===== config.mk =====
export PLATFORM = ihp-sg13g2
export DESIGN_NAME = tt_um_priority_decoder
export DESIGN_NICKNAME = d
export VERILOG_FILES = /design/src/rtl/tt_um_priority_decoder.sv
export SDC_FILE = /design/constraint.sdc
export NUM_CORES = 1
export LEC_CHECK = 0
export BUFFER_PORTS_ARGS = -buffer_cell sg13g2_buf_2
export CAP_MARGIN = 20
export CORE_MARGIN = 20
export CORE_UTILIZATION = 38
export CTS_BUF_LIST = sg13g2_buf_8
export DETAILED_ROUTE_END_ITERATION = 8
export GPL_TIMING_DRIVEN = 1
export HOLD_SLACK_MARGIN = 0.15
export PLACE_DENSITY_LB_ADDON = 0.1
export SLEW_MARGIN = 20
export SYNTH_ARGS = -nofsm -noshare
export SYNTH_HDL_FRONTEND = slang
export SYNTH_SLANG_ARGS = --single-unit

===== constraint.sdc =====
create_clock -name clk -period 2 [get_ports clk]
set_clock_uncertainty 0.15 [all_clocks]
set_input_delay 0.4 -clock clk [delete_from_list [all_inputs] [get_ports clk]]
set_output_delay 0.4 -clock clk [all_outputs]
set_load 0.02 [all_outputs]

===== src/rtl/tt_um_priority_decoder.sv =====
// Receive end of the 16-input priority encoder: validates the code byte and
// builds a 16-bit one-hot mask, presented as two byte beats on uo_out.
module tt_um_priority_decoder (
  input  logic       clk,
  input  logic       rst_n,
  input  logic       ena,
  input  logic [7:0] ui_in,
  input  logic [7:0] uio_in,
  output logic [7:0] uo_out,
  output logic [7:0] uio_out,
  output logic [7:0] uio_oe
);

  typedef enum logic [1:0] {
    IDLE    = 2'd0,
    DECODE  = 2'd1,
    SHOW_LO = 2'd2,
    SHOW_HI = 2'd3
  } state_t;

  state_t      state_q, state_d;
  logic [15:0] mask_q, mask_d;
  logic [7:0]  code_r_q, code_r_d;
  logic        err_q, err_d;
  logic        load_q, load_d;

  logic load, accum, clear, load_edge;
  logic busy, half;
  logic [15:0] onehot;

  // ena and uio_in[7:3] have no function in this tile.
  logic unused;
  assign unused = ena ^ (^uio_in[7:3]);

  assign load      = uio_in[0];
  assign accum     = uio_in[1];
  assign clear     = uio_in[2];
  assign load_edge = load & ~load_q;
  assign onehot    = 16'd1 << code_r_q[3:0];

  always_comb begin
    state_d  = state_q;
    mask_d   = mask_q;
    code_r_d = code_r_q;
    err_d    = err_q;
    load_d   = load;
    if (clear) begin
      // Clear wins over a coincident load edge and over the DECODE update.
      state_d = IDLE;
      mask_d  = 16'h0000;
      err_d   = 1'b0;
    end else begin
      case (state_q)
        IDLE: begin
          if (load_edge) begin
            code_r_d = ui_in;
            state_d  = DECODE;
          end
        end
        DECODE: begin
          if (code_r_q[7:4] == 4'h0) begin
            mask_d = accum ? (mask_q | onehot) : onehot;
          end else if (code_r_q == 8'hF0) begin
            mask_d = accum ? mask_q : 16'h0000;
          end else begin
            err_d = 1'b1;
          end
          state_d = SHOW_LO;
        end
        SHOW_LO: state_d = SHOW_HI;
        SHOW_HI: state_d = IDLE;
        default: state_d = IDLE;
      endcase
    end
  end

  always_ff @(posedge clk or negedge rst_n) begin
    if (!rst_n) begin
      state_q  <= IDLE;
      mask_q   <= 16'h0000;
      code_r_q <= 8'h00;
      err_q    <= 1'b0;
      load_q   <= 1'b0;
    end else begin
      state_q  <= state_d;
      mask_q   <= mask_d;
      code_r_q <= code_r_d;
      err_q    <= err_d;
      load_q   <= load_d;
    end
  end

  // Outputs come only from registers; half selects which mask byte is shown.
  assign busy    = (state_q != IDLE);
  assign half    = (state_q == SHOW_HI);
  assign uo_out  = half ? mask_q[15:8] : mask_q[7:0];
  assign uio_out = {|mask_q, err_q, half, busy, 4'b0000};
  assign uio_oe  = 8'hF0;

endmodule

==> metrics.md, run 1 <==
| Metric | Value |
|---|---|
| Gp weighted congestion | `0.538` |
| Chip height | `123 um` |
| Metal3 wire length | `2170 um` |
| Fill count | `409` |
| Synth Warn # | `1` |
| Multi-input gate area | `987 um^2` |
| Worst min path class | `reg2reg` |
| Final worst path period need | `1.56 ns` |
| CP peak stage delay | `0.22 ns` |
| CP Class | `reg2out` |
| Final Cycle Share | `77.9%` |
| Wirelength per Cell | `25.7 um` |
| Post-synthesis cell count | `146` |
| Reg area | `0.00137 mm^2` |
| Maximum Capacitance Violations | `0` |
| FP Rows | `21` |
| Peak VDD IR | `0.00329 V` |
| Initial Util | `39.8%` |
| Area share of the largest cell type after synthesis | `52.5%` |
| DRC | `0` |
| Cts bufs inserted | `5` |
| Cts repair resizes | `0` |
| CP Max Fanout | `8` |
| Max Root-Sink Buffers | `2` |
| Max Clock Freq | `642 MHz` |
| Synthesized flop and latch total | `28` |
| Number of global-route vias before repair | `1107` |
| Detail Route Metal4 WL | `11 um` |
| Hold_buf cts | `0` |
| Dpl hpwl | `3570 um` |
| Run status | `finished clean` |
| Setup WS post-layout | `0.442 ns` |
| First-pass GRT wire length | `6800 um` |
| Final hold slack | `0.162 ns` |
| Die Width | `123 um` |
| Routed vias | `1041` |
| Postcts setup bufs | `0` |
| Core ar. | `0.00655 mm^2` |
| Area contributors post-synth | `dfrbpq_1, mux2_1, buf_1, o21ai_1, a21o_1` |
| DR iter-0 viols | `37` |
| Clk Latency, worst-skew pair | `0.14 ns` |
| Max-fanout violation count | `0` |
| Leading area contributor after synthesis | `dfrbpq_1` |
| CP Data Arrival Time | `1.01 ns` |
| Place WS | `0.513 ns` |
| H-tree depth | `2` |
| P per Cell Area | `450 mW/mm^2` |
| Final antenna-violating net count | `0` |
| Commonest non-fill, non-tap cell in the layout | `dfrbpq_1` |
| Top_reg_cell synth | `dfrbpq_1` |
| Tap cells | `0` |
| P&R area growth vs syn | `11.1%` |
| Wl on Metal2 | `2270 um` |
| Worst-Margin Slew | `0.466 ns` |
| Clock Sinks | `28` |
| IO buf count | `24` |
| RSZ-0062 raised after global routing | `no` |
| Share of cells above drive strength 1 | `20.2%` |
| Avg Cell Area, Syn | `17.9 um^2` |
| Leak pwr | `240 nW` |
| Final count of pins violating max slew | `0` |
| Type of destination of the critical path | `output port` |
| Most frequent cells in the layout | `dfrbpq_1, buf_2, mux2_1, o21ai_1, inv_1` |
| Root Driver | `buf_8` |
| TNS Setup | `0 ns` |
| Final count of negative-setup-slack endpoints | `0` |
| Largest net degree at the start of global routing | `9` |
| Tot GR Track Use | `4.12%` |
| Routed WL | `4450 um` |
| Synth cell types | `28` |
| Synthesized area | `0.00261 mm^2` |
| Number of diodes | `0` |
| Worst slew margin | `81.4%` |
| Initial antenna violation count | `0` |
| Sequential cell area fraction in the yosys report | `52.5%` |
| Nets@finish | `194` |
| Io pins | `43` |
| Final Hold Fails | `0` |
| Crit-path cells | `nand2_1 -> buf_1 -> mux2_1 -> buf_2` |
| Vias/cell | `6.02` |
| Die area | `0.0151 mm^2` |
| Clk slew on worst S/H paths | `0.03 ns` |
| Grt ovf | `0` |
| Initial DRT Pass Iterations | `3` |
| Critical path data required time | `1.45 ns` |
| CTS tree | `built` |
| CP max-delay cell | `dfrbpq_1` |
| Crit start category | `register` |
[cell type report]
type	instances	area share, %
tie cells	12	3.00
inverters	10	1.88
repair buffers	33	9.76
clock buffers	5	4.07
flip-flops and latches	28	47.3
multi-input cells	85	34.0
[per-stage QoR]
stage,instances,instance area (um^2),util (%),total power [mW]
3_5_place_dp,168,2780,42.5,1.00
5_1_grt,173,2900,44.3,1.35
6_report,173,2900,44.3,1.31
4_1_cts,173,2900,44.3,1.31
3_3_place_gp,168,2780,42.5,1.00
2_1_floorplan,156,2680,-,0.971
[cells in the mapped netlist, types with 4 or more instances]
library cell / instances
a21o_1: 8
buf_1: 18
dfrbpq_1: 28
inv_1: 10
mux2_1: 14
nand2_1: 5
nand2b_1: 5
nand4_1: 6
nor2_1: 4
nor3_1: 4
nor4_1: 8
o21ai_1: 14
[final timing paths]
check / start / end / slack, ns / cells after the start
setup / recovery: state_q[1] / uo_out[4] / 0.44 / 4
hold / removal: mask_q[9] / mask_q[9] / 0.16 / 2
setup reg to reg: code_r_q[0] / mask_q[12] / 0.60 / 4
hold reg to reg: mask_q[9] / mask_q[9] / 0.16 / 2
max in group asynchronous: rst_n / mask_q[1] / 0.91 / 3
min in group asynchronous: rst_n / code_r_q[7] / 0.32 / 1
[kinds of logic (layout without fill, tap and decap cells)]
kind of cell / Yosys count / after routing / share of synthesized area (%)
other: 2 / 12 / 0.556
multiplexers: 14 / 14 / 9.73
flip-flops: 28 / 28 / 52.5
buffers and inverters: 31 / 48 / 9.10
AO/OA/AOI/OAI: 27 / 27 / 10.8
AND/OR/NAND/NOR: 44 / 44 / 17.3
[per-layer routing]
| layer | vias up | share of wire, % | global-route usage (%) |
|---|---|---|---|
| Metal1 | 564 | - | - |
| Metal2 | 475 | 51 | 9.09 |
| Metal3 | 2 | 49 | 7.54 |
| Metal4 | 0 | 0.25 | 0 |
| Metal5 | - | 0 | 0 |
[power by group]
part	internal (mW)	total (mW)	switching, mW
clock	0.185	0.308	0.123
combinational	0.0652	0.155	0.0900
sequential	0.817	0.843	0.0255
[sequential cells by signal (all words and copies together), names as in the netlist]
| register | count |
|---|---|
| mask_q | 16 |
| state_q | 2 |
| load_q | 1 |
| code_r_q | 8 |
| err_q | 1 |
[critical path, delay by kind of cell (launching register included)]
family | cells | cell delay (ns)
multiplexers | 1 | 0.21
buffers and inverters | 2 | 0.32
AND/OR/NAND/NOR | 1 | 0.11
flip-flops | 1 | 0.22
Note: power is estimated with default switching activity, not from simulation.
==> inputs of run 2 (changes only) <==
==> constraint.sdc (replaced) <==
create_clock -name clk -period 1.38 [get_ports clk]
set_clock_uncertainty 0.15 [all_clocks]
set_input_delay 0.276 -clock clk [delete_from_list [all_inputs] [get_ports clk]]
set_output_delay 0.276 -clock clk [all_outputs]
set_load 0.02 [all_outputs]
==> metrics.md, run 2 (same netlist as run 1, synthesis figures left out) <==
| Metric | Value |
|---|---|
| Final Cycle Share | `95.0%` |
| Peak VDD IR | `0.00479 V (+46%)` |
| P per Cell Area | `636 mW/mm^2 (+41%)` |
| CTS tree | `built` |
| Number of diodes | `0 (unchanged)` |
| Max-fanout violation count | `0 (unchanged)` |
| IO buf count | `24 (unchanged)` |
| Commonest non-fill, non-tap cell in the layout | `dfrbpq_1` |
| Largest register FFs | `16 (unchanged)` |
| Nets@finish | `201 (+3.6%)` |
| Worst reg2reg setup slack | `0.13 ns (-0.47 ns)` |
| Root Driver | `buf_8` |
| Die Width | `123 um (unchanged)` |
| Most frequent cells in the layout | `dfrbpq_1, buf_2, mux2_1, o21ai_1, buf_1` |
| Critical Path Start | `uio_in[0]` |
| TNS Setup | `0 ns (unchanged)` |
| Clk Latency, worst-skew pair | `0.14 ns (about the same)` |
| Run status | `finished clean` |
| Wl on Metal2 | `2350 um (+3.5%)` |
| Core ar. | `0.00655 mm^2 (unchanged)` |
| Clock Sinks | `28 (unchanged)` |
| CP Data Arrival Time | `1.19 ns (+0.18 ns)` |
| Tap cells | `0 (unchanged)` |
| P&R area growth vs syn | `14.8%` |
| Critical path data required time | `1.25 ns (-0.20 ns)` |
| Routed vias | `1055 (+1.3%)` |
| Maximum Capacitance Violations | `0 (unchanged)` |
| Largest Register | `mask_q` |
| Worst-Margin Slew | `0.266 ns (-0.200 ns)` |
| DRC | `0 (unchanged)` |
| Dpl hpwl | `3700 um (+3.6%)` |
| RSZ-0062 raised after global routing | `no` |
| Max Root-Sink Buffers | `2 (unchanged)` |
| Total placed cells including tap cells | `173 (+3.0%)` |
| Worst r2r src | `state_q[0]` |
| Routed WL | `4680 um (+5.2%)` |
| Largest net degree at the start of global routing | `9 (unchanged)` |
| Wirelength per Cell | `26.0 um (+1.1%)` |
| Die area | `0.0151 mm^2 (unchanged)` |
| Final antenna-violating net count | `0 (unchanged)` |
| Final count of negative-setup-slack endpoints | `0 (unchanged)` |
| Chip height | `123 um (unchanged)` |
| Final Hold Fails | `0 (unchanged)` |
| Tot GR Track Use | `4.35% (+0.23 points)` |
| DR iter-0 viols | `36 (-2.7%)` |
| FP Rows | `21 (unchanged)` |
| Gp weighted congestion | `0.539 (+0.28%)` |
| Final count of pins violating max slew | `0 (unchanged)` |
| Cts bufs inserted | `5 (unchanged)` |
| Io pins | `43 (unchanged)` |
| Leak pwr | `238 nW (-1.1%)` |
| Detail Route Metal4 WL | `52 um (+370%)` |
| CP Max Fanout | `8 (unchanged)` |
| CP Class | `in2reg` |
| Initial DRT Pass Iterations | `4 (+1)` |
| Initial Util | `39.8% (unchanged)` |
| Metal3 wire length | `2280 um (+5.1%)` |
| Vias/cell | `5.86 (-2.6%)` |
| Grt ovf | `0 (unchanged)` |
| Final worst path period need | `1.31 ns` |
| Share of cells above drive strength 1 | `21.1% (+0.88 points)` |
| Worst slew margin | `89.4% (+8.0 points)` |
| First-pass GRT wire length | `7290 um (+7.2%)` |
| H-tree depth | `2 (unchanged)` |
| Worst Reg-to-Reg Cells | `5 (+1)` |
| RR Endpoint | `mask_q[8]` |
| Initial antenna violation count | `0 (unchanged)` |
| Crit start category | `input pin` |
| Number of global-route vias before repair | `1118 (+0.99%)` |
| Clk slew on worst S/H paths | `0.03 ns (about the same)` |
| Top Registers | `mask_q: 16 flops, code_r_q: 8 flops, state_q: 2 flops` |
| Max Clock Freq | `763 MHz` |
| Final Non-Filler Cells | `180 (+4.0%)` |
| Type of destination of the critical path | `register` |
| Worst min path class | `reg2reg` |
| Critical path destination | `code_r_q[2]` |
## run 2: cell count changes in the layout (fill, tap and decap cells not counted), sizes merged
cell,delta
dlygate4sd3,+2
buf,+5
## run 2: where the power goes
| group | internal (mW) | switching [mW] |
|---|---|---|
| logic | 0.103 | 0.139 |
| clock network | 0.268 | 0.180 |
| registers | 1.18 | 0.0333 |
| total | 1.56 | 0.352 |
## run 2: worst min-delay path by stage
stage / start / end / slack [ns] / cells past startpoint
floorplan: mask_q[9] / mask_q[9] / 0.13 / 2
detailed placement: mask_q[5] / mask_q[5] / 0.16 / 2
finish: mask_q[0] / mask_q[0] / 0.17 / 1
global route: ui_in[7] / code_r_q[7] / 0.17 / 2
global placement: mask_q[9] / mask_q[9] / 0.16 / 2
CTS: ui_in[6] / code_r_q[6] / 0.16 / 2
## run 2: layout make-up
class,count,area (um^2)
Fill cell,395,3560
Sequential cell,28,1370
Multi-Input combinational cell,85,991
Timing Repair Buffer,40,376
Clock buffer,5,118
Tie cell,12,87.1
Inverter,10,54.4
## run 2: timing repair
action / in CTS / in global routing
endpoints found under the hold margin: 2 / 0
setup endpoints to repair: 0 / 8
gates resized for setup: 0 / 2
setup buffers: 0 / 0
hold buffers: 2 / 0
## run 2: routing by layer
| metal | vias to the layer above | part of all wire [%] | GRT usage, % |
|---|---|---|---|
| Metal1 | 580 | - | - |
| Metal2 | 467 | 50 | 10.2 |
| Metal3 | 8 | 49 | 7.48 |
| Metal4 | 0 | 1.1 | 0 |
| Metal5 | - | 0 | 0 |
## run 2: per-stage QoR
stage / area, um^2 / utilization (%) / power (mW) / worst slack (ns) / hold slack (ns)
detailed placement: 2840 / 43.3 / 1.46 / 0.140 / 0.160
global route: 3000 / 45.7 / 1.98 / 0.0153 / 0.165
floorplan: 2680 / - / 1.41 / 0.248 / 0.130
CTS: 2990 / 45.6 / 1.92 / 0.00536 / 0.164
global placement: 2840 / 43.3 / 1.46 / 0.149 / 0.161
finish: 3000 / 45.7 / 1.91 / 0.0688 / 0.169
## run 2: worst max-delay path, cell delays in order
cell           delay, ns
dlygate4sd3_1       0.35
buf_2               0.08
nand2b_1            0.08
nor3_2              0.10
buf_4               0.14
mux2_1              0.16
==> inputs of run 3 (changes only) <==
--- a/config.mk
+++ b/config.mk
@@ -11,10 +11,12 @@
 export CORE_UTILIZATION = 38
 export CTS_BUF_LIST = sg13g2_buf_8
 export DETAILED_ROUTE_END_ITERATION = 8
-export GPL_TIMING_DRIVEN = 1
+export GPL_TIMING_DRIVEN = 0
 export HOLD_SLACK_MARGIN = 0.15
 export PLACE_DENSITY_LB_ADDON = 0.1
+export SETUP_SLACK_MARGIN = 0.1
 export SLEW_MARGIN = 20
 export SYNTH_ARGS = -nofsm -noshare
 export SYNTH_HDL_FRONTEND = slang
 export SYNTH_SLANG_ARGS = --single-unit
+export TNS_END_PERCENT = 20
==> metrics.md, run 3 (same netlist as run 1, synthesis figures left out) <==
| Metric | Value |
|---|---|
| Run status | `finished clean` |
| Worst r2r src | `state_q[1]` |
| Worst slew margin | `85.3% (-4.1 points)` |
| Finished Cell Area | `0.00323 mm^2 (+7.7%)` |
| Type of destination of the critical path | `output port` |
| Wl on Metal2 | `2670 um (+14%)` |
| RSZ-0062 raised after global routing | `yes` |
| Dpl hpwl | `3960 um (+6.8%)` |
| Top Layer Used | `Metal4` |
| Critical path data required time | `0.95 ns (-0.30 ns)` |
| Largest net degree at the start of global routing | `9 (unchanged)` |
| IO buf count | `24 (unchanged)` |
| Die Width | `123 um (unchanged)` |
| Final count of pins violating max slew | `0 (unchanged)` |
| CP Max Fanout | `8 (unchanged)` |
| Number of diodes | `0 (unchanged)` |
| Tot GR Track Use | `4.84% (+0.49 points)` |
| Peak VDD IR | `0.00705 V (+47%)` |
| CP Class | `reg2out` |
| DRC | `0 (unchanged)` |
| Share of cells above drive strength 1 | `23.4% (+2.3 points)` |
| Core ar. | `0.00655 mm^2 (unchanged)` |
| Clk slew on worst S/H paths | `0.03 ns (about the same)` |
| CP max-delay cell | `dfrbpq_2` |
| H-tree depth | `2 (unchanged)` |
| Crit start category | `register` |
| Worst reg2reg setup slack | `0.16 ns (+0.03 ns)` |
| Largest Register | `mask_q` |
| Chip height | `123 um (unchanged)` |
| Largest register FFs | `16 (unchanged)` |
| Max Root-Sink Buffers | `2 (unchanged)` |
| Vias/cell | `5.68 (-3.1%)` |
| Die area | `0.0151 mm^2 (unchanged)` |
| Final Cycle Share | `91.9% (-3.1 points)` |
| P&R area growth vs syn | `23.7%` |
| RR Endpoint | `mask_q[1]` |
| Final worst path period need | `1.27 ns (-0.0428 ns)` |
| Critical Path Start | `state_q[0]` |
| Detail Route Metal4 WL | `28 um (-46%)` |
| Gp weighted congestion | `0.526 (-2.5%)` |
| Crit-path cells | `nand2_2 -> buf_8 -> buf_8 -> mux2_1 -> buf_8` |
| Worst min path class | `reg2reg` |
| Maximum Capacitance Violations | `0 (unchanged)` |
| Tap cells | `0 (unchanged)` |
| P per Cell Area | `607 mW/mm^2 (-4.6%)` |
| Final Hold Fails | `0 (unchanged)` |
| Io pins | `43 (unchanged)` |
| CP peak stage delay | `0.21 ns (-0.14 ns)` |
| Most frequent cells in the layout | `buf_1, dfrbpq_1, buf_2` |
| Grt ovf | `0 (unchanged)` |
| Root Driver | `buf_8` |
| Wirelength per Cell | `25.3 um (-2.9%)` |
| Nets@finish | `222 (+10%)` |
| Initial DRT Pass Iterations | `4 (unchanged)` |
| Initial Util | `39.8% (unchanged)` |
| Hold depth | `2 (+1)` |
| Number of global-route vias before repair | `1227 (+9.7%)` |
| Critical path's most frequent cell | `buf_8` |
| Final count of negative-setup-slack endpoints | `0 (unchanged)` |
| Cts bufs inserted | `5 (unchanged)` |
| Placed cell area | `0.00297 mm^2 (+4.8%)` |
| Commonest non-fill, non-tap cell in the layout | `buf_1` |
| Top Registers | `mask_q: 16 flops, code_r_q: 8 flops, state_q: 2 flops` |
| Worst-Margin Slew | `0.368 ns (+0.102 ns)` |
| CTS tree | `built` |
| Metal3 wire length | `2380 um (+4.5%)` |
| Worst Reg-to-Reg Cells | `5 (unchanged)` |
| Fill count | `403 (+2.0%)` |
| Max-fanout violation count | `0 (unchanged)` |
| FP Rows | `21 (unchanged)` |
| Critical path destination | `uo_out[5]` |
| DR iter-0 viols | `46 (+28%)` |
| CP Data Arrival Time | `0.84 ns (-0.35 ns)` |
| Max Clock Freq | `788 MHz (+3.4%)` |
| Clock Sinks | `28 (unchanged)` |
| Initial antenna violation count | `0 (unchanged)` |
| Hold Path Origin | `mask_q[5]` |
| TNS Setup | `0 ns (unchanged)` |
| First-pass GRT wire length | `8000 um (+9.8%)` |
| Clk Latency, worst-skew pair | `0.14 ns (about the same)` |
| Final antenna-violating net count | `0 (unchanged)` |
| Routed WL | `5080 um (+8.5%)` |
| Routed vias | `1142 (+8.2%)` |
| Leak pwr | `223 nW (-6.1%)` |
## run 3: changes by cell type in the layout (fill, tap and decap cells not counted)
cell,previous run,this run
a21oi_1,3,2
a21oi_2,0,1
buf_1,12,27
buf_4,1,4
buf_8,6,9
dfrbpq_1,28,26
dfrbpq_2,0,2
## run 3: how the worst min path moves through the flow
| stage | end | slack (ns) |
|---|---|---|
| 6_report | mask_q[5] | 0.16 |
| 5_1_grt | code_r_q[6] | 0.16 |
| 4_1_cts | code_r_q[0] | 0.16 |
| 3_5_place_dp | mask_q[9] | 0.16 |
| 3_3_place_gp | mask_q[1] | 0.16 |
| 2_1_floorplan | mask_q[9] | 0.13 |
## run 3: area by class of cell
class / count / area (um^2) / area share, %
clock buffers: 5 / 118 / 3.65
multi-input cells: 85 / 996 / 30.8
tie cells: 12 / 87.1 / 2.70
plain buffers: 21 / 201 / 6.24
repair buffers: 40 / 397 / 12.3
flip-flops and latches: 28 / 1380 / 42.6
inverters: 10 / 54.4 / 1.69
## run 3: worst max-delay path, delay by kind of cell (launching register included)
| kind | cells | cell delay, ns |
|---|---|---|
| buffers and inverters | 3 | 0.25 |
| flip-flops | 1 | 0.21 |
| multiplexers | 1 | 0.15 |
| AND/OR/NAND/NOR | 1 | 0.08 |
## run 3: per-stage QoR
stage | std cells | worst slack [ns] | util (%) | hold slack, ns | power [mW]
3_3_place_gp | 180 | 0.0886 | 44.3 | 0.159 | 1.47
4_1_cts | 198 | 0.0989 | 48.6 | 0.159 | 1.96
3_5_place_dp | 190 | 0.00512 | 45.4 | 0.156 | 1.50
5_1_grt | 201 | 0.0603 | 49.3 | 0.155 | 2.04
2_1_floorplan | 156 | 0.248 | - | 0.130 | 1.41
6_report | 201 | 0.112 | 49.3 | 0.162 | 1.96
## run 3: repair_timing
| item | 4_1_cts | 5_1_grt |
|---|---|---|
| setup buffers | 1 | 3 |
| gates resized for setup | 10 | 5 |
| hold buffers | 2 | 0 |
| pin swaps | 0 | 1 |
| hold endpoints to repair | 2 | 0 |
| setup endpoints to repair | 16 | 19 |
## run 3: layer usage
metal   up-vias  track usage [%]
Metal1      621                -
Metal2      505             11.7
Metal3       16             8.05
Metal4        0                0
Metal5        -                0
## run 3: power breakdown
part	internal (mW)	switching [mW]	total, mW
clock network	0.267	0.181	0.449
registers	1.19	0.0307	1.22
logic	0.140	0.155	0.295
